Note: the PDK is modified. The flow below ran on ASAP7 with modified .lib files, in which the cells' delays, pin capacitances and power were randomly rescaled. The results are therefore not those of the original ASAP7. The other PDK files (.lef, .gds, wire RC) are unchanged.

File: src/rtl/alu_core.sv
// Registered RV32I execute-stage ALU: result, zero/branch-taken flag and valid strobe, one cycle latency.
// Optional status flags (carry, overflow, negative) are built when ALU_FLAGS_EN is defined.
module alu_core #(
  parameter int WIDTH = 32
) (
  input  logic             clk,
  input  logic             rst_n,
  input  logic             in_valid,
  input  logic [WIDTH-1:0] in1,
  input  logic [WIDTH-1:0] in2,
  input  logic [3:0]       alu_sel,
  input  logic [2:0]       func3,
  output logic             out_valid,
  output logic [WIDTH-1:0] result,
  output logic             zero
`ifdef ALU_FLAGS_EN
  ,
  output logic             carry,
  output logic             overflow,
  output logic             negative
`endif
);

  localparam int SHW = $clog2(WIDTH);

  localparam logic [3:0] SEL_ADD  = 4'b0000;
  localparam logic [3:0] SEL_SUB  = 4'b0001;
  localparam logic [3:0] SEL_BR   = 4'b0010;
  localparam logic [3:0] SEL_PASS = 4'b0011;
  localparam logic [3:0] SEL_OR   = 4'b0100;
  localparam logic [3:0] SEL_AND  = 4'b0101;
  localparam logic [3:0] SEL_XOR  = 4'b0111;
  localparam logic [3:0] SEL_SRL  = 4'b1000;
  localparam logic [3:0] SEL_SLL  = 4'b1001;
  localparam logic [3:0] SEL_SRA  = 4'b1010;
  localparam logic [3:0] SEL_SLT  = 4'b1101;
  localparam logic [3:0] SEL_SLTU = 4'b1111;

  logic [SHW-1:0]   shamt;
  logic [WIDTH-1:0] diff;
  logic             eq, lt_s, lt_u;
  logic             br_taken;
  logic [WIDTH-1:0] result_d, result_q;
  logic             zero_d, zero_q;
  logic             valid_q;

  assign shamt = in2[SHW-1:0];
  assign diff  = in1 - in2;
  assign eq    = (in1 == in2);
  // True signed compare so overflowing differences cannot flip the answer.
  assign lt_s  = ($signed(in1) < $signed(in2));
  assign lt_u  = (in1 < in2);

  always_comb begin
    br_taken = 1'b0;
    case (func3)
      3'b000:  br_taken = eq;
      3'b001:  br_taken = !eq;
      3'b100:  br_taken = lt_s;
      3'b101:  br_taken = !lt_s;
      3'b110:  br_taken = lt_u;
      3'b111:  br_taken = !lt_u;
      default: br_taken = 1'b0;
    endcase
  end

  always_comb begin
    result_d = '0;
    case (alu_sel)
      SEL_ADD:  result_d = in1 + in2;
      SEL_SUB:  result_d = diff;
      SEL_BR:   result_d = diff;
      SEL_PASS: result_d = in2;
      SEL_OR:   result_d = in1 | in2;
      SEL_AND:  result_d = in1 & in2;
      SEL_XOR:  result_d = in1 ^ in2;
      SEL_SRL:  result_d = in1 >> shamt;
      SEL_SLL:  result_d = in1 << shamt;
      SEL_SRA:  result_d = $signed(in1) >>> shamt;
      SEL_SLT:  result_d = {{(WIDTH-1){1'b0}}, lt_s};
      SEL_SLTU: result_d = {{(WIDTH-1){1'b0}}, lt_u};
      default:  result_d = '0;
    endcase
    zero_d = (alu_sel == SEL_BR) ? br_taken : (result_d == '0);
  end

`ifdef ALU_FLAGS_EN
  logic [WIDTH:0] add_w, sub_w;
  logic           carry_d, ovf_d;
  logic           carry_q, ovf_q, neg_q;

  assign add_w = {1'b0, in1} + {1'b0, in2};
  assign sub_w = {1'b0, in1} - {1'b0, in2};

  // For subtraction the carry is the inverted borrow, as in most ISAs' C flag.
  always_comb begin
    carry_d = 1'b0;
    ovf_d   = 1'b0;
    case (alu_sel)
      SEL_ADD: begin
        carry_d = add_w[WIDTH];
        ovf_d   = (in1[WIDTH-1] == in2[WIDTH-1]) && (add_w[WIDTH-1] != in1[WIDTH-1]);
      end
      SEL_SUB, SEL_BR: begin
        carry_d = !sub_w[WIDTH];
        ovf_d   = (in1[WIDTH-1] != in2[WIDTH-1]) && (sub_w[WIDTH-1] != in1[WIDTH-1]);
      end
      default: begin
        carry_d = 1'b0;
        ovf_d   = 1'b0;
      end
    endcase
  end

  always_ff @(posedge clk or negedge rst_n) begin
    if (!rst_n) begin
      carry_q <= 1'b0;
      ovf_q   <= 1'b0;
      neg_q   <= 1'b0;
    end else if (in_valid) begin
      carry_q <= carry_d;
      ovf_q   <= ovf_d;
      neg_q   <= result_d[WIDTH-1];
    end
  end

  assign carry    = carry_q;
  assign overflow = ovf_q;
  assign negative = neg_q;
`endif

  always_ff @(posedge clk or negedge rst_n) begin
    if (!rst_n) begin
      valid_q  <= 1'b0;
      result_q <= '0;
      zero_q   <= 1'b0;
    end else begin
      valid_q <= in_valid;
      if (in_valid) begin
        result_q <= result_d;
        zero_q   <= zero_d;
      end
    end
  end

  assign out_valid = valid_q;
  assign result    = result_q;
  assign zero      = zero_q;

endmodule

File: config.mk
export PLATFORM = asap7
export DESIGN_NAME = alu_core
export DESIGN_NICKNAME = d
export VERILOG_FILES = /design/src/rtl/alu_core.sv
export SDC_FILE = /design/constraint.sdc
export NUM_CORES = 1
export LEC_CHECK = 0
export ABC_CLOCK_PERIOD_IN_PS = 2310
export BUFFER_PORTS_ARGS = -buffer_cell BUFx4_ASAP7_75t_R
export CAP_MARGIN = 20
export CORE_MARGIN = 1
export CORE_UTILIZATION = 65
export CORNER = TC
export DETAILED_ROUTE_END_ITERATION = 10
export MAX_ROUTING_LAYER = M5
export PLACE_DENSITY = 0.87
export SLEW_MARGIN = 20
export SYNTH_ARGS = -nofsm -noshare
export SYNTH_HDL_FRONTEND = slang
export SYNTH_SLANG_ARGS = --single-unit
export TC_NLDM_LIB_FILES = /design/modified/asap7sc7p5t_AO_RVT_TT_nldm_211120.lib /design/modified/asap7sc7p5t_INVBUF_RVT_TT_nldm_220122.lib /design/modified/asap7sc7p5t_OA_RVT_TT_nldm_211120.lib /design/modified/asap7sc7p5t_SIMPLE_RVT_TT_nldm_211120.lib /design/modified/asap7sc7p5t_SEQ_RVT_TT_nldm_220123.lib
File: constraint.sdc
# times in ps, capacitances in fF
create_clock -name clk -period 2310 [get_ports clk]
set_input_delay 346.5 -clock clk [delete_from_list [all_inputs] [get_ports clk]]
set_output_delay 346.5 -clock clk [all_outputs]
set_load 5 [all_outputs]
File: asap7_excerpts/config.mk
# From asap7/config.mk (excerpt)
# The design's config.mk overrides what is set with ?=.
export DONT_USE_CELLS          = *x1p*_ASAP7* *xp*_ASAP7*
export DONT_USE_CELLS          += SDF* ICG*
export MIN_ROUTING_LAYER       ?= M2
export MIN_CLK_ROUTING_LAYER   ?= M4
export MAX_ROUTING_LAYER       ?= M7
File: asap7_excerpts/tech.lef
# From asap7/lef/asap7_tech_1x_201209.lef (excerpt)
LAYER M2
  TYPE ROUTING ;
  DIRECTION HORIZONTAL ;
  WIDTH 0.018 ;
  PITCH 0.045 0.036 ;
END M2
LAYER M3
  TYPE ROUTING ;
  DIRECTION VERTICAL ;
  PITCH 0.036 ;
  WIDTH 0.018 ;
END M3
LAYER M4
  TYPE ROUTING ;
  DIRECTION HORIZONTAL ;
  PITCH 0.048 ;
  WIDTH 0.024 ;
END M4
LAYER M5
  TYPE ROUTING ;
  DIRECTION VERTICAL ;
  PITCH 0.048 ;
  WIDTH 0.024 ;
END M5
LAYER M6
  TYPE ROUTING ;
  DIRECTION HORIZONTAL ;
  PITCH 0.064 ;
  WIDTH 0.032 ;
END M6
LAYER M7
  TYPE ROUTING ;
  DIRECTION VERTICAL ;
  PITCH 0.064 ;
  WIDTH 0.032 ;
  TYPE ROUTING ;
  DIRECTION VERTICAL ;
END M7
# From asap7/lef/asap7sc7p5t_28_R_1x_220121a.lef (excerpt)
SITE asap7sc7p5t
  CLASS CORE ;
  SIZE 0.054 BY 0.270 ;
END asap7sc7p5t
File: asap7_excerpts/setRC.tcl
# From asap7/setRC.tcl (excerpt)
# kohm/um and fF/um, for estimates until the routed wires are extracted.
set_layer_rc -layer M2 -resistance 4.62311E-02 -capacitance 1.84542E-01
set_layer_rc -layer M3 -resistance 3.63251E-02 -capacitance 1.53955E-01
set_layer_rc -layer M4 -resistance 2.03083E-02 -capacitance 1.89434E-01
set_layer_rc -layer M5 -resistance 1.93005E-02 -capacitance 1.71593E-01
set_layer_rc -layer M6 -resistance 1.18619E-02 -capacitance 1.76146E-01
set_layer_rc -layer M7 -resistance 1.25311E-02 -capacitance 1.47030E-01
set_wire_rc -signal -resistance 3.23151E-02 -capacitance 1.73323E-01
set_wire_rc -clock -resistance 5.13971E-02 -capacitance 1.44549E-01
File: asap7_excerpts/modified/cells.lib
/* Modified .lib (not the original ASAP7 values) */
/* Excerpt of the modified library that the flow read. It holds, for a selection of cell families,
   the type with the most total area after synthesis of the first run. It also covers part of the
   worst setup path after layout of the first run. Some of that path's arcs have their delay table,
   with only the index points near the path's slews and loads. Where several tables fit an arc's
   edges, the slowest sets its delay; tables that set no delay on this path are left out. The other
   tables are samples, cut to their first index points. All files have the units and conditions of
   the first. Other cells, attributes and tables are omitted. */
/* /design/modified/asap7sc7p5t_AO_RVT_TT_nldm_211120.lib (modified) */
library (asap7sc7p5t_AO_RVT_TT_nldm_211120) {
  delay_model : table_lookup;
  capacitive_load_unit (1,ff);
  leakage_power_unit : "1pW";
  time_unit : "1ps";
  voltage_unit : "1V";
  input_threshold_pct_fall : 50;
  input_threshold_pct_rise : 50;
  nom_voltage : 0.7;
  output_threshold_pct_fall : 50;
  output_threshold_pct_rise : 50;
  slew_lower_threshold_pct_fall : 10;
  slew_lower_threshold_pct_rise : 10;
  slew_upper_threshold_pct_fall : 90;
  slew_upper_threshold_pct_rise : 90;
  lu_table_template (delay_template_7x7_x1) {
    variable_1 : input_net_transition;
    variable_2 : total_output_net_capacitance;
  }
  cell (AO21x1_ASAP7_75t_R) {
    area : 0.08748;
    leakage_power () {
      value : 183.213;
    }
    pin (Y) {
      direction : output;
      function : "(A1 * A2) + (B)";
      max_capacitance : 46.08;
    }
    pin (A1) {
      direction : input;
      capacitance : 0.411459;
    }
    pin (A2) {
      direction : input;
      capacitance : 0.421815;
    }
    pin (B) {
      direction : input;
      capacitance : 0.422345;
    }
  }
  cell (AOI211x1_ASAP7_75t_R) {
    area : 0.17496;
    pin (Y) {
      direction : output;
      function : "(!A1 * !B * !C) + (!A2 * !B * !C)";
      max_capacitance : 46.08;
      timing () {
        related_pin : "B";
        timing_sense : negative_unate;
        timing_type : combinational;
        when : "(!A1 * A2 * !C)";
        cell_rise (delay_template_7x7_x1) {
          index_1 ("5, 10, 20");
          index_2 ("0.72, 1.44");
          values ( \
            "16.9729, 22.5291", \
            "18.6088, 24.2011", \
            "21.8677, 27.5223" \
          );
        }
      }
    }
    pin (A1) {
      direction : input;
      capacitance : 0.6078;
    }
    pin (A2) {
      direction : input;
      capacitance : 0.669743;
    }
    pin (B) {
      direction : input;
      capacitance : 0.651697;
    }
    pin (C) {
      direction : input;
      capacitance : 0.713501;
    }
  }
}
/* /design/modified/asap7sc7p5t_INVBUF_RVT_TT_nldm_220122.lib (modified) */
library (asap7sc7p5t_INVBUF_RVT_TT_nldm_211120) {
  lu_table_template (delay_template_7x7_x1) {
    variable_1 : input_net_transition;
    variable_2 : total_output_net_capacitance;
  }
  cell (BUFx2_ASAP7_75t_R) {
    area : 0.0729;
    leakage_power () {
      value : 346.522;
    }
    pin (Y) {
      direction : output;
      function : "A";
      max_capacitance : 92.16;
    }
    pin (A) {
      direction : input;
      capacitance : 0.373995;
    }
  }
  cell (BUFx4_ASAP7_75t_R) {
    area : 0.10206;
    pin (Y) {
      direction : output;
      function : "A";
      max_capacitance : 184.32;
      timing () {
        related_pin : "A";
        timing_sense : positive_unate;
        timing_type : combinational;
        cell_fall (delay_template_7x7_x1) {
          index_1 ("5, 10");
          index_2 ("2.88, 5.76");
          values ( \
            "34.1046, 38.8449", \
            "36.2623, 40.9751" \
          );
        }
      }
    }
    pin (A) {
      direction : input;
      capacitance : 0.377126;
    }
  }
  cell (INVx1_ASAP7_75t_R) {
    area : 0.04374;
    leakage_power () {
      value : 78.7846;
    }
    pin (Y) {
      direction : output;
      function : "!A";
      max_capacitance : 46.08;
      timing () {
        related_pin : "A";
        timing_sense : negative_unate;
        timing_type : combinational;
        cell_fall (delay_template_7x7_x1) {
          index_1 ("20, 40");
          index_2 ("0.72, 1.44");
          values ( \
            "13.8454, 18.3228", \
            "18.1785, 24.417" \
          );
        }
      }
    }
    pin (A) {
      direction : input;
      capacitance : 0.402953;
    }
  }
}
/* /design/modified/asap7sc7p5t_OA_RVT_TT_nldm_211120.lib (modified) */
library (asap7sc7p5t_OA_RVT_TT_nldm_211120) {
  lu_table_template (delay_template_7x7_x1) {
    variable_1 : input_net_transition;
    variable_2 : total_output_net_capacitance;
  }
  power_lut_template (power_template_7x7_x1) {
    variable_1 : input_transition_time;
    variable_2 : total_output_net_capacitance;
  }
  cell (OA211x2_ASAP7_75t_R) {
    area : 0.11664;
    leakage_power () {
      value : 204.395;
    }
    pin (Y) {
      direction : output;
      function : "(A1 * B * C) + (A2 * B * C)";
      max_capacitance : 92.16;
      timing () {
        related_pin : "A1";
        timing_sense : positive_unate;
        timing_type : combinational;
        cell_rise (delay_template_7x7_x1) {
          index_1 ("20, 40");
          index_2 ("2.88, 5.76");
          values ( \
            "47.81, 57.3222", \
            "55.7503, 65.2815" \
          );
        }
      }
      internal_power () {
        related_pin : "C";
        when : "(!A1 * A2 * B)";
        rise_power (power_template_7x7_x1) {
          index_1 ("5, 10");
          index_2 ("1.44, 2.88");
          values ( \
            "0.160557, 0.165831", \
            "0.158875, 0.164268" \
          );
        }
      }
    }
    pin (A1) {
      direction : input;
      capacitance : 0.453926;
    }
    pin (A2) {
      direction : input;
      capacitance : 0.480724;
    }
    pin (B) {
      direction : input;
      capacitance : 0.366245;
    }
    pin (C) {
      direction : input;
      capacitance : 0.376142;
    }
  }
}
/* /design/modified/asap7sc7p5t_SIMPLE_RVT_TT_nldm_211120.lib (modified) */
library (asap7sc7p5t_SIMPLE_RVT_TT_nldm_211120) {
  lu_table_template (delay_template_7x7_x1) {
    variable_1 : input_net_transition;
    variable_2 : total_output_net_capacitance;
  }
  power_lut_template (power_template_7x7_x1) {
    variable_1 : input_transition_time;
    variable_2 : total_output_net_capacitance;
  }
  cell (AND2x2_ASAP7_75t_R) {
    area : 0.08748;
    leakage_power () {
      value : 357.989;
    }
    pin (Y) {
      direction : output;
      function : "(A * B)";
      max_capacitance : 92.16;
      internal_power () {
        related_pin : "B";
        rise_power (power_template_7x7_x1) {
          index_1 ("5, 10");
          index_2 ("1.44, 2.88");
          values ( \
            "0.189105, 0.197666", \
            "0.185452, 0.193919" \
          );
        }
      }
    }
    pin (A) {
      direction : input;
      capacitance : 0.328662;
    }
    pin (B) {
      direction : input;
      capacitance : 0.357899;
    }
  }
  cell (AND5x1_ASAP7_75t_R) {
    area : 0.11664;
    pin (Y) {
      direction : output;
      function : "(A * B * C * D * E)";
      max_capacitance : 368.64;
      timing () {
        related_pin : "B";
        timing_sense : positive_unate;
        timing_type : combinational;
        cell_rise (delay_template_7x7_x1) {
          index_1 ("10, 20");
          index_2 ("5.76, 11.52, 23.04");
          values ( \
            "45.4805, 63.8319, 99.4469", \
            "47.2344, 65.5899, 101.225" \
          );
        }
      }
    }
    pin (A) {
      direction : input;
      capacitance : 0.350509;
    }
    pin (B) {
      direction : input;
      capacitance : 0.31801;
    }
    pin (C) {
      direction : input;
      capacitance : 0.317379;
    }
    pin (D) {
      direction : input;
      capacitance : 0.318358;
    }
    pin (E) {
      direction : input;
      capacitance : 0.343416;
    }
  }
  cell (FAx1_ASAP7_75t_R) {
    area : 0.20412;
    pin (CON) {
      direction : output;
      function : "(!A * !B) + (!A * !CI) + (!B * !CI)";
      max_capacitance : 46.08;
      timing () {
        related_pin : "CI";
        timing_sense : negative_unate;
        timing_type : combinational;
        when : "(!A * B)";
        cell_rise (delay_template_7x7_x1) {
          index_1 ("10, 20");
          index_2 ("0.72, 1.44, 2.88");
          values ( \
            "16.8607, 21.7372, 31.3388", \
            "19.3959, 24.3456, 33.9341" \
          );
        }
      }
    }
    pin (SN) {
      direction : output;
      function : "(A * B * !CI) + (A * !B * CI) + (!A * B * CI) + (!A * !B * !CI)";
      max_capacitance : 46.08;
    }
    pin (A) {
      direction : input;
      capacitance : 1.18752;
    }
    pin (B) {
      direction : input;
      capacitance : 1.29786;
    }
    pin (CI) {
      direction : input;
      capacitance : 0.971399;
    }
  }
  cell (MAJx2_ASAP7_75t_R) {
    area : 0.13122;
    leakage_power () {
      value : 308.726;
    }
    pin (Y) {
      direction : output;
      function : "(A * B) + (A * C) + (B * C)";
      max_capacitance : 92.16;
    }
    pin (A) {
      direction : input;
      capacitance : 0.388452;
    }
    pin (B) {
      direction : input;
      capacitance : 0.733012;
    }
    pin (C) {
      direction : input;
      capacitance : 0.623357;
    }
  }
  cell (NAND2x1_ASAP7_75t_R) {
    area : 0.08748;
    leakage_power () {
      value : 181.559;
    }
    pin (Y) {
      direction : output;
      function : "(!A) + (!B)";
      max_capacitance : 46.08;
      timing () {
        related_pin : "A";
        timing_sense : negative_unate;
        timing_type : combinational;
        cell_fall (delay_template_7x7_x1) {
          index_1 ("5, 10");
          index_2 ("0.72, 1.44");
          values ( \
            "7.33016, 9.39389", \
            "8.63608, 10.7218" \
          );
        }
      }
      internal_power () {
        related_pin : "B";
        rise_power (power_template_7x7_x1) {
          index_1 ("5, 10, 20");
          index_2 ("0.72, 1.44, 2.88");
          values ( \
            "0.172567, 0.179431, 0.184991", \
            "0.165778, 0.171156, 0.177377", \
            "0.159062, 0.163154, 0.169353" \
          );
        }
      }
    }
    pin (A) {
      direction : input;
      capacitance : 0.792146;
    }
    pin (B) {
      direction : input;
      capacitance : 0.792265;
    }
  }
  cell (NOR2x1_ASAP7_75t_R) {
    area : 0.08748;
    leakage_power () {
      value : 118.17;
    }
    pin (Y) {
      direction : output;
      function : "(!A * !B)";
      max_capacitance : 46.08;
      timing () {
        related_pin : "A";
        timing_sense : negative_unate;
        timing_type : combinational;
        cell_rise (delay_template_7x7_x1) {
          index_1 ("5, 10");
          index_2 ("0.72, 1.44");
          values ( \
            "10.5406, 13.727", \
            "12.2483, 15.4599" \
          );
        }
      }
    }
    pin (A) {
      direction : input;
      capacitance : 0.730993;
    }
    pin (B) {
      direction : input;
      capacitance : 0.742541;
    }
  }
  cell (OR3x1_ASAP7_75t_R) {
    area : 0.08748;
    leakage_power () {
      value : 153.119;
    }
    pin (Y) {
      direction : output;
      function : "(A) + (B) + (C)";
      max_capacitance : 46.08;
      timing () {
        related_pin : "A";
        timing_sense : positive_unate;
        timing_type : combinational;
        cell_rise (delay_template_7x7_x1) {
          index_1 ("5, 10");
          index_2 ("0.72, 1.44");
          values ( \
            "18.4935, 22.7473", \
            "20.8228, 25.0685" \
          );
        }
      }
    }
    pin (A) {
      direction : input;
      capacitance : 0.567849;
    }
    pin (B) {
      direction : input;
      capacitance : 0.53094;
    }
    pin (C) {
      direction : input;
      capacitance : 0.531214;
    }
  }
  cell (TIEHIx1_ASAP7_75t_R) {
    area : 0.04374;
    leakage_power () {
      value : 2.17455;
    }
    pin (H) {
      direction : output;
      function : "1";
    }
  }
  cell (XNOR2x2_ASAP7_75t_R) {
    area : 0.16038;
    leakage_power () {
      value : 298.037;
    }
    pin (Y) {
      direction : output;
      function : "(A * B) + (!A * !B)";
      max_capacitance : 92.16;
      timing () {
        related_pin : "A";
        timing_sense : positive_unate;
        timing_type : combinational;
        when : "B";
        cell_rise (delay_template_7x7_x1) {
          index_1 ("5, 10, 20");
          index_2 ("1.44, 2.88");
          values ( \
            "21.0035, 24.5481", \
            "22.1109, 25.655", \
            "24.2671, 27.7996" \
          );
        }
      }
    }
    pin (A) {
      direction : input;
      capacitance : 0.87539;
    }
    pin (B) {
      direction : input;
      capacitance : 0.846313;
    }
  }
}
/* /design/modified/asap7sc7p5t_SEQ_RVT_TT_nldm_220123.lib (modified) */
library (asap7sc7p5t_SEQ_RVT_TT_nldm_220123) {
  lu_table_template (delay_template_7x7) {
    variable_1 : input_net_transition;
    variable_2 : total_output_net_capacitance;
  }
  cell (DFFASRHQNx1_ASAP7_75t_R) {
    area : 0.37908;
    leakage_power () {
      value : 412.634;
    }
    pin (QN) {
      direction : output;
      function : "IQN";
      max_capacitance : 46.08;
      timing () {
        related_pin : "CLK";
        timing_sense : non_unate;
        timing_type : rising_edge;
        cell_rise (delay_template_7x7) {
          index_1 ("5, 10");
          index_2 ("0.72, 1.44");
          values ( \
            "37.4388, 41.225", \
            "38.6978, 42.4828" \
          );
        }
      }
    }
    pin (CLK) {
      direction : input;
      capacitance : 0.384206;
    }
    pin (D) {
      direction : input;
      capacitance : 0.466194;
    }
    pin (RESETN) {
      direction : input;
      capacitance : 0.614026;
    }
    pin (SETN) {
      direction : input;
      capacitance : 0.895944;
    }
    ff (IQN,IQNN) {
      clear : "!SETN";
      clocked_on : "CLK";
      next_state : "!D";
      preset : "!RESETN";
    }
  }
}
The following results are with the modified .lib, not the original.
# == After elaboration in Yosys (flattened, before gate mapping) ==
# Index checks and enable logic that the tools add are counted.
# totals
reg_bits,34
in_bits,74
output_inout_bits,34
elab_cells,40
# op_classes
addsub,2
order_cmp,2
n_eq_ne,17
shifts,3
muxes,3
bitwise_logic,3
n_reduce_logical,7
# op_table
operator,count
$pmux W32 S11,1
$lt A32 B32 Y1,2
$add A32 B32 Y32,1
$and A32 B32 Y32,1
$eq A32 B32 Y1,1
$logic_not A32 Y1,1
$or A32 B32 Y32,1
$shl A32 B5 Y32,1
$shr A32 B5 Y32,1
$sshr A32 B5 Y32,1
$sub A32 B32 Y32,1
$xor A32 B32 Y32,1
$eq A4 B4 Y1 const B,5
$eq A3 B3 Y1 const B,4
$eq A4 B3 Y1 const B,3
$eq A4 B2 Y1 const B,2
$pmux W1 S6,1
$eq A4 B1 Y1 const B,1
$logic_not A4 Y1,1
$eq A3 B1 Y1 const B,1
$logic_not A1 Y1,3
$logic_not A3 Y1,1
$reduce_or A2 Y1,1
$mux W1,1

# == Depth between registers and ports, before layout ==
# Gate-level depths: netlist of the first run.
# logic_depth
depth_word,5
ltp_mapped,23
depth_no_buf,21

# == Worst setup path before layout of the first run ==
# No wires, ideal clock.
# synth_path
kind,input port to flip-flop
from,in in2[0]
to,reg zero_q (netlist: zero)
setup_time_ps,13.5
arrival_ps,1022.0
t_required_ps,2296.5
slack_ps,1274.5
cell_stages,23
path_buffers,2
path_cell_list,INVx1 -> BUFx2 -> OA21x2 -> OA31x2 -> OA211x2 -> OA31x2 -> OA21x2 -> AO21x1 -> MAJx2 -> NAND2x1 -> OA21x2 -> FAx1 -> INVx1 -> AO21x1 -> AO32x1 -> AOI211x1 -> OA211x2 -> OA21x2 -> AND5x1 -> AND5x1 -> AND5x1 -> AO21x1 -> BUFx6f
# synth_between
elab_chain_cells,4
elab_cells_between_ends,18
cone_classes,add/sub (2); order compare (2); eq/ne (1); shift (3); mux (3); bitwise (3); reduce/logical (4)
# synth_lines
element,line_no,text
from (decl),10,"input logic [WIDTH-1:0] in2,"
$add A32 B32 Y32 (tied with other cells),70,SEL_ADD: result_d = in1 + in2;
$pmux W32 S11 (tied with other cells),69,case (alu_sel)
$logic_not A32 Y1 / $pmux W1 S6 (equally long branches),"84, 56",
$mux W1 (*),84,zero_d = (alu_sel == SEL_BR) ? br_taken : (result_d == '0);
to (signal assigned),141,zero_q <= zero_d;
to (decl),44,"logic zero_d, zero_q;"
# Mark *: on every way between the ends. The rest lies on a longest branch, timed or not.
# A chain may end at the register's enable or synchronous reset.

# == Final worst setup path of the first run ==
# Same ends and word-level chain as after synthesis.

# == Cells and area after synthesis of the first run, for the excerpt's cell types ==
# synth_cell_usage
cell_type,count,total_area_um2
OA211x2,155,18.079
NAND2x1,154,13.472
AND2x2,151,13.209
DFFASRHQNx1,34,12.889
AO21x1,142,12.422
BUFx2,143,10.425
OR3x1,92,8.048
XNOR2x2,48,7.698
MAJx2,56,7.348
INVx1,119,5.205
NOR2x1,42,3.674
AOI211x1,13,2.274
AND5x1,12,1.400
FAx1,3,0.612
BUFx4,3,0.306
TIEHIx1,1,0.044
other types (38),660,82.348
all cells,1828,199.454

# == Worst setup path after layout of the first run, arc by arc ==
# Extracted parasitics: loads include the wires, and delays are computed at the effective capacitance, not at the whole load.
# layout_path_start
kind,input port to flip-flop
input_arrival_ps,346.5
# layout_arcs
cell_type,pins,edge_in_out,input_wire_delay_ps,in_slew_ps,fanout,load_fF,arc_delay_ps,out_arrival_ps
BUFx4,A->Y,fall->fall,0.0,0.1,1,0.86,28.6,375.2
BUFx6f,A->Y,fall->fall,0.0,12.7,21,14.37,33.3,408.5
BUFx16f,A->Y,fall->fall,1.0,29.5,63,43.26,45.8,455.3
BUFx16f,A->Y,fall->fall,10.9,52.5,75,48.79,52.7,518.8
INVx1,A->Y,fall->rise,14.8,64.3,11,11.30,96.3,629.9
OA31x2,A3->Y,rise->rise,2.9,152.2,1,1.05,73.1,705.9
OA31x2,A2->Y,rise->rise,0.1,20.4,3,2.24,45.1,751.2
OA211x2,A1->Y,rise->rise,0.3,23.6,4,3.61,51.5,802.9
OA31x2,A2->Y,rise->rise,0.6,33.3,1,0.62,44.6,848.1
OA21x2,A2->Y,rise->rise,0.0,14.4,4,2.93,37.3,885.4
AO21x1,A1->Y,rise->rise,0.5,25.9,3,2.35,36.7,922.6
MAJx2,C->Y,rise->rise,0.2,33.3,1,0.84,23.6,946.4
NAND2x1,A->Y,rise->fall,0.1,9.0,1,0.60,8.0,954.5
OA21x2,B->Y,fall->fall,0.0,12.8,1,1.04,26.0,980.6
FAx1,CI->CON,fall->rise,0.1,15.0,1,0.58,17.2,997.8
INVx1,A->Y,rise->fall,0.1,31.1,2,1.30,20.6,1018.5
AO21x1,A2->Y,fall->fall,0.1,22.4,1,0.55,30.4,1049.0
AO32x1,A3->Y,fall->fall,0.0,12.3,1,0.83,42.4,1091.4
AOI211x1,B->Y,fall->rise,0.1,16.6,1,0.52,19.2,1110.6
OA211x2,B->Y,rise->rise,0.0,28.8,1,1.07,43.5,1154.2
OA21x2,B->Y,rise->rise,0.1,18.8,2,1.80,35.6,1190.0
AND5x1,B->Y,rise->rise,0.2,19.5,1,0.54,30.5,1220.7
AND5x1,E->Y,rise->rise,0.1,12.9,1,0.37,31.2,1251.9
AND5x1,D->Y,rise->rise,0.0,10.9,1,0.75,31.9,1283.9
AO21x1,A1->Y,rise->rise,0.1,13.2,1,0.61,23.7,1307.7
# layout_capture
arrival_ps,1307.7
t_required_ps,2366.5
slack_ps,1058.8

The following results are with the modified .lib, not the original.
==> results.toml, run 1 <==
[status]
outcome = "completed"

[timing]
hold_viol = 0
setup_ws_ps = 1059
final_max_slew_viol_count = 0
period_needed_ps = 1251
rsz0062_at_grt = "false"
finalSetupTns_ps = 0
clock_skew_ps = 0
clock.fmax_ghz = 0.799
worst_pin_slew_ps = 239
min_period_over_period_pct = 54.2
max_slew_margin_pct = 25.2
finalSetupViolations = 0

[synth]
synth_cell_types = 54
ys.flop_type = "DFFASRHQNx1"
synth_top_area_share_pct = 9.06
syn-cell-area_um2 = 199
yosysMostFrequentCell = "OA211x2"
synth_seq_cells = 34
syn_inst = 1828
synthArstFlopShare_pct = 100
yosys-top-cells-area = "OA211x2 9.1%, NAND2x1 6.8%, OA21x2 6.7%, AND2x2 6.6%, DFFASRHQNx1 6.5%"
ys_warn_count = 1
synth_top_area_cell = "OA211x2"
seq_area_frac_synth_pct = 6.46
synth_area_per_cell_um2 = 0.109
synth_commonest_cells = "155 x OA211x2, 154 x NAND2x1, 151 x AND2x2"

[detailed_routing]
num_vias = 19600
route.m3.wl_um = 2940
drc = 0
first_pass_iters = 4
wl_m4_um = 1300
wl_per_cell_um = 3.28
vias_per_cell = 10.2
initialDrtViolationCount = 862
drt_wl_total_um = 6340
routedLengthm2_um = 1690
final_antenna_net_count = 0

[grt]
grt_max_degree = 158
grtUsageTotal_pct = 24.7
grt_pass1_vias = 16100
overflow = 0
grt_pass1_wl_um = 9140

[run]
maxCapViolCount = 0

[setup_path]
cp-end-kind = "flip-flop"
worstPathArrival_ps = 1308
critPathLaunchType = "input port"
critPathKind = "in -> reg"
cp.required_ps = 2367
cp_max_fo = 75

[clock_tree]
cts_buffer_depth = 2
postCtsSetupBuffers = 0
postCtsResizedCells = 0
path_clk_slew_ps = 24
clock-root-buffer = "BUFx4"
cts_tree = "built"
cts_buffers = 5
hold_buffers = 0
clock_tree.htree_level_count = 2
insertion_delay_ps = 70
clock-sinks = 34

[power_and_ir_drop]
finalPower_w = 0.000133
vdd_ir_drop_max_mv = 0.234
p_leak_nw = 271
pwr_density_cell_nw_per_um2 = 655

[final_layout]
seqCellArea_um2 = 12.9
num_antenna_cells = 0
drive_gt1_share_pct = 45.5
n_fill_cell = 1586
area_growth_pct = 1.65
multi_input_area_um2 = 166
nets = 1880
utilization_pct = 67.3

[floorplan]
coreArea_um2 = 301
die_w_um = 19.5
num_io_pins = 108
placementRows = 64
floorplan.die_area_um2 = 381
die_h_um = 19.5
floorplan.initialDensity_pct = 66.2

[placed_design]
gp_congestion = 0.832
dp_hpwl_um = 4980
io_buffers = 107
dpl_worst_slack_ps = 995

[worst_hold_path]
hp-class = "reg -> reg"
==> sequential cells by signal, indices dropped and copies added (netlist names) <==
signal,flops
out_valid,1
result,32
zero,1
==> layout by cell type, fill, tap and decap left out, types with 42 or more instances in the layout <==
cell type | synthesis | final
AND2x2 | 151 | 151
AND3x1 | 59 | 59
AO21x1 | 142 | 142
AO32x1 | 75 | 75
BUFx4 | 3 | 112
INVx1 | 119 | 116
MAJx2 | 56 | 56
NAND2x1 | 154 | 154
NOR2x1 | 42 | 42
OA211x2 | 155 | 155
OA21x2 | 130 | 130
OR3x1 | 92 | 92
XNOR2x2 | 48 | 48
==> through the flow <==
| stage | instances | cell area, um2 | hold WS [ps] |
|---|---|---|---|
| floorplan | 1861 | 201 | 42.4 |
| global placement | 1922 | 201 | 44.8 |
| detailed placement | 1922 | 201 | 45.5 |
| CTS | 1929 | 202 | 45.0 |
| global route | 1931 | 203 | 46.8 |
| finish | 1931 | 203 | 44.8 |
==> cell families after synthesis <==
kind of cell,count (synthesis),share of synthesized area [%]
compound gates,732,44.7
simple gates,610,27.7
buf+inv,307,10.4
xor+xnor,77,6.20
fa+ha+maj,67,4.58
flops,34,6.46
other cells,1,0.0219
==> worst paths after layout <==
| check | start | endpoint | slack [ps] | depth (start not counted) |
|---|---|---|---|---|
| max | in2[0] | zero | 1059 | 25 |
| min | result[19] | result[19] | 45 | 1 |
| max reg2reg | zero | zero | 2184 | 3 |
| min reg2reg | result[19] | result[19] | 45 | 1 |
| max in group asynchronous | rst_n | result[18] | 1984 | 1 |
| min in group asynchronous | rst_n | result[1] | 303 | 1 |
==> routing by layer <==
metal  vias up  share of wire (%)  global-route usage [%]
M1        6761                  -                       -
M2       10000                 27                    40.6
M3        2471                 46                    38.1
M4         386                 21                    7.17
M5           0                6.5                    6.43
M6           0                  0                       -
M7           -                  0                       -
==> critical path, cell delays in order <==
cell and delay (ps):
BUFx4 29, BUFx6f 33, BUFx16f 46, BUFx16f 53
INVx1 96, OA31x2 73, OA31x2 45, OA211x2 51
OA31x2 45, OA21x2 37, AO21x1 37, MAJx2 24
NAND2x1 8, OA21x2 26, FAx1 17, INVx1 21
AO21x1 30, AO32x1 42, AOI211x1 19, OA211x2 44
OA21x2 36, AND5x1 31, AND5x1 31, AND5x1 32
AO21x1 24
==> where the power goes <==
part             total, W  switching [W]  internal [W]
Sequential      0.0000199    0.000000596     0.0000193
Combinational    0.000104      0.0000572     0.0000467
Clock          0.00000865     0.00000498    0.00000366
Total            0.000133      0.0000628     0.0000697
==> final cells by class <==
cell class / count / share of cell area (%)
Clock inverter: 2 / 0.0719
Tie cell: 34 / 0.733
Sequential cell: 34 / 6.36
Inverter: 126 / 2.80
Timing Repair Buffer: 116 / 6.21
Tap cell: 128 / 1.84
Clock buffer: 5 / 0.252
Multi-Input combinational cell: 1486 / 81.7
(Power assumes the default switching activity.)
==> inputs of run 2 (changes only) <==
- ABC_CLOCK_PERIOD_IN_PS: 2310 -> 1120
- CORE_UTILIZATION: 65 -> 57
- PLACE_DENSITY: 0.87 -> 0.81
- clock period: 2310 -> 1120 ps (I/O delays scaled with it)
The following results are with the modified .lib, not the original.
==> results.toml, run 2 (same netlist as run 1, synthesis figures left out) <==
[status]
outcome = "completed"

[floorplan]
die_h_um = 20.7
coreArea_um2 = 342
floorplan.die_area_um2 = 429
floorplan.initialDensity_pct = 58.3
die_w_um = 20.7
num_io_pins = 108
placementRows = 68

[timing]
rsz0062_at_grt = "false"
period_needed_ps = 879
worst_pin_slew_ps = 263
final_max_slew_viol_count = 0
max_slew_margin_pct = 17.8
clock.fmax_ghz = 1.14
finalSetupViolations = 0
clock_skew_ps = 0
finalSetupTns_ps = 0
min_period_over_period_pct = 78.5
timing.hold.ws_ps = 45.6
hold_viol = 0

[grt]
grt_pass1_wl_um = 9220
grtUsageTotal_pct = 22.2
grt_max_degree = 110
grt_pass1_vias = 16300
overflow = 0

[final_layout]
drive_gt1_share_pct = 45.6
final_cell_mix = "155 x OA211x2, 154 x NAND2x1, 151 x AND2x2"
num_antenna_cells = 0
final_common_cell = "OA211x2"
largest_reg_flops = 32
utilization_pct = 59.4
area_growth_pct = 1.81
final_cell_area_um2 = 203
n_fill_cell = 1851
nets = 1882

[setup_path]
r2r_setup_slack_ps = 999
cp_max_fo = 50
cp.required_ps = 1178
worstSetupStartpoint = "in2[2]"
timing.rr.end = "zero"
worstPathArrival_ps = 938
critPathKind = "in -> reg"
worst-r2r-cell-count = 3
r2r_start = "zero"
cp-end-kind = "flip-flop"
critPathLaunchType = "input port"

[detailed_routing]
wl_per_cell_um = 3.31
drc = 0
vias_per_cell = 10.0
num_vias = 19500
first_pass_iters = 6
drt_wl_total_um = 6440
initialDrtViolationCount = 768
final_antenna_net_count = 0

[placed_design]
gp_congestion = 0.834
dpl_cell_area_um2 = 202
dp_hpwl_um = 5030
io_buffers = 107

[clock_tree]
cts_buffer_depth = 2
hold_buffers = 0
path_clk_slew_ps = 27
postCtsSetupBuffers = 0
clock-root-buffer = "BUFx4"
clock-sinks = 34
postCtsResizedCells = 0
insertion_delay_ps = 71
cts_buffers = 5
clock_tree.htree_level_count = 2
cts_tree = "built"

[power_and_ir_drop]
pwr_density_cell_nw_per_um2 = 1350
p_leak_nw = 270
vdd_ir_drop_max_mv = 0.536

[worst_hold_path]
hp-class = "reg -> reg"
min_from = "result[19]"
min_delay_path_depth = 1
hold_end = "result[19]"

[run]
maxCapViolCount = 0
-- run 2: cell count changes in the layout (fill, tap and decap cells not counted) --
cell | before | now
BUFx6f | 7 | 11
BUFx16f | 2 | 0
INVx6 | 0 | 1
INVx4 | 0 | 2
INVx3 | 3 | 1
-- run 2: critical path: stages --
cell and delay [ps]:
BUFx4 30, INVx2 11, BUFx6f 46, OA211x2 60, OA31x2 48, OA211x2 54
OA31x2 47, OA21x2 39, AO21x1 38, MAJx2 24, NAND2x1 8, OA21x2 26
FAx1 20, INVx1 23, AO21x1 31, AO32x1 42, AOI211x1 19, OA211x2 43
OA21x2 35, AND5x1 30, AND5x1 31, AND5x1 31, AO21x1 23
-- run 2: final cells by class --
cell class / count / area, um2 / area share (%)
Timing Repair Buffer: 118 / 12.5 / 6.17
Tie cell: 34 / 1.49 / 0.732
Multi-Input combinational cell: 1486 / 166 / 81.6
Sequential cell: 34 / 12.9 / 6.35
Inverter: 126 / 5.67 / 2.79
Clock buffer: 5 / 0.510 / 0.251
Tap cell: 136 / 3.97 / 1.95
Clock inverter: 3 / 0.292 / 0.144
-- run 2: worst max path at each step --
stage	endpoint	slack, ps	cells past startpoint
final	zero	241	23
after global routing	zero	229	23
after CTS	zero	253	23
after detailed placement	zero	178	23
after global placement	zero	189	23
after floorplan	zero	263	23
-- run 2: power breakdown --
group,switching (W),internal (W)
registers,0.00000124,0.0000398
logic,0.000117,0.0000962
clock network,0.0000115,0.00000807
-- run 2: per-layer routing --
metal  routed length, um  track usage (%)
M2                  1780             35.8
M3                  3020             34.4
M4                  1280             7.31
M5                   359             5.78
M6                     0                -
M7                     0                -
-- run 2: through the flow --
step | worst slack (ps) | instances | power [W]
CTS | 253 | 1942 | 0.000269
finish | 241 | 1942 | 0.000274
global placement | 189 | 1934 | 0.000248
floorplan | 263 | 1861 | 0.000213
detailed placement | 178 | 1934 | 0.000250
global route | 229 | 1942 | 0.000280
==> inputs of run 3 (changes only) <==
- ABC_AREA: not set -> 1
- ABC_CLOCK_PERIOD_IN_PS: 1120 -> 860
- CORE_UTILIZATION: 57 -> 64
- PLACE_DENSITY: 0.81 -> 0.85
- clock period: 1120 -> 860 ps (I/O delays scaled with it)
The following results are with the modified .lib, not the original.
==> results.toml, run 3 <==
[timing]
timing.hold.ws_ps = 44.1
finalSetupViolations = 0
setup_ws_ps = 247
clock.fmax_ghz = 1.63
period_needed_ps = 613
finalSetupTns_ps = 0
max_slew_margin_pct = 22.7
worst_pin_slew_ps = 247
clock_skew_ps = 0
final_max_slew_viol_count = 0
rsz0062_at_grt = "false"
hold_viol = 0
min_period_over_period_pct = 71.3

[grt]
grt_max_degree = 72
grtUsageTotal_pct = 21.8
overflow = 0
grt_pass1_vias = 16900
grt_pass1_wl_um = 9210

[setup_path]
critPathLaunchType = "input port"
cpMostUsedCell = "NAND2x1"
cp.depth = 25
slowest_stage = "BUFx4"
cp.required_ps = 914
path_delay_family = "simple AND/OR/NAND/NOR gates"
cp_max_fo = 23
r2r_start = "zero"
timing.rr.end = "zero"
critPathKind = "in -> reg"
worstPathArrival_ps = 667
r2r_setup_slack_ps = 751
cpPeakStageDelay_ps = 53
cp_num_buf_inv = 3
worst-r2r-cell-count = 3
cp-end-kind = "flip-flop"

[worst_hold_path]
hold_end = "result[5]"
hp-class = "reg -> reg"
min_delay_path_depth = 1
min_from = "result[5]"

[final_layout]
num_antenna_cells = 0
nets = 2264
n_fill_cell = 1961
area_growth_pct = 1.50
largest_reg_flops = 32
drive_gt1_share_pct = 20.3
final_cell_mix = "557 x NAND2x1, 298 x NAND3x1, 190 x INVx1"
final_common_cell = "NAND2x1"

[clock_tree]
clock_tree.htree_level_count = 2
hold_buffers = 0
insertion_delay_ps = 70
cts_tree = "built"
clock-root-buffer = "BUFx4"
path_clk_slew_ps = 24
cts_buffers = 5
clock-sinks = 34
postCtsResizedCells = 0
postCtsSetupBuffers = 0
cts_buffer_depth = 2

[synth]
syn-cell-area_um2 = 233
synthArstFlopShare_pct = 100
ys_warn_count = 1
seq_area_frac_synth_pct = 5.54
synth_area_per_cell_um2 = 0.106
yosys-top-cells-area = "NAND2x1 21%, NAND3x1 21%, AND2x2 6.2%, NOR2x1 6.1%, AOI21x1 5.9%"
synth_commonest_cells = "557 x NAND2x1, 298 x NAND3x1, 190 x INVx1"
synth_seq_cells = 34
synth_top_area_share_pct = 20.9
synth_cell_types = 45
yosysMostFrequentCell = "NAND2x1"
syn_inst = 2191
synth_top_area_cell = "NAND2x1"
ys.flop_type = "DFFASRHQNx1"

[floorplan]
placementRows = 70
floorplan.die_area_um2 = 444
coreArea_um2 = 359
die_w_um = 21.1
floorplan.initialDensity_pct = 64.8
die_h_um = 21.1
num_io_pins = 108

[detailed_routing]
initialDrtViolationCount = 374
final_antenna_net_count = 0
drt_wl_total_um = 6180
wl_per_cell_um = 2.66
num_vias = 18600
route.m3.wl_um = 3170
first_pass_iters = 7
vias_per_cell = 8.00
routedLengthm2_um = 1820
wl_m4_um = 913
drc = 0

[power_and_ir_drop]
swShare_pct = 53.2
vdd_ir_drop_max_mv = 0.757
p_switching_w = 0.000196
p_leak_nw = 338
p_comb_share_pct = 79.3
seq_power_share_pct = 13.9
pwr_density_cell_nw_per_um2 = 1560
clkPwrFrac_pct = 6.8
p_int_w = 0.000172

[placed_design]
dpl_worst_slack_ps = 191
io_buffers = 107
dp_hpwl_um = 5260
gp_congestion = 0.835

[status]
outcome = "completed"

[run]
maxCapViolCount = 0
## run 3: cell types whose count changed in the layout (fill, tap and decap cells not counted), moves of 32 or more
cell | previous run | this run
NAND2x1 | 154 | 557
NAND3x1 | 4 | 298
OA211x2 | 155 | 0
NOR2x1 | 42 | 163
OA21x2 | 130 | 12
AOI21x1 | 36 | 117
AND3x1 | 59 | 138
OR3x1 | 92 | 13
AO32x1 | 75 | 0
INVx1 | 116 | 190
AO21x1 | 142 | 74
MAJx2 | 56 | 23
XNOR2x2 | 48 | 16
## run 3: through the flow
stage / total power, W / cells / instance area, um2 / util, %
global route: 0.000380 / 2328 / 236 / 65.8
floorplan: 0.000298 / 2224 / 234 / -
global placement: 0.000336 / 2320 / 235 / 65.5
detailed placement: 0.000340 / 2320 / 235 / 65.5
CTS: 0.000364 / 2328 / 236 / 65.8
finish: 0.000368 / 2328 / 236 / 65.8
## run 3: power by group through the flow
stage	combinational (W)	sequential (W)	clock (W)
finish	0.000292	0.0000510	0.0000250
global route	0.000302	0.0000514	0.0000264
CTS	0.000288	0.0000511	0.0000250
detailed placement	0.000287	0.0000523	0
global placement	0.000284	0.0000521	0
floorplan	0.000246	0.0000518	0
## run 3: worst max-delay path by stage
stage           start  endpoint
2_1_floorplan  in2[6]      zero
3_3_place_gp   in2[4]      zero
3_5_place_dp   in2[4]      zero
4_1_cts        in2[4]      zero
5_1_grt        in2[4]      zero
6_report       in2[4]      zero
## run 3: final cells by class
class | count | area [um2] | share of cell area, %
Multi-Input combinational cell | 1789 | 195 | 82.5
Sequential cell | 34 | 12.9 | 5.46
Timing Repair Buffer | 119 | 12.7 | 5.36
Inverter | 204 | 9.37 | 3.97
Tap cell | 140 | 4.08 | 1.73
Tie cell | 34 | 1.49 | 0.629
Clock buffer | 6 | 0.612 | 0.259
Clock inverter | 2 | 0.190 | 0.0802
## run 3: worst register-to-register path, stage by stage (launching register included)
cell and delay (ps):
DFFASRHQNx1 41, INVx1 20, NOR2x1 16, AOI21x1 21
## run 3: kinds of logic after synthesis
group                    after synthesis  share of synthesized area, %
AND/OR/NAND/NOR                     1402                          63.3
buffers and inverters                367                          10.7
AO/OA/AOI/OAI                        294                          14.2
XOR/XNOR                              67                          4.66
flip-flops                            34                          5.54
adder cells (fa/ha/maj)               26                          1.56
other                                  1                        0.0188
## run 3: routing by layer
metal	part of all wire, %	up-vias	GRT usage, %
M5	4.5	0	4.44
M6	0	0	-
M4	15	206	3.00
M1	-	7008	-
M3	51	1431	37.0
M2	29	9987	36.2
M7	0	-	-
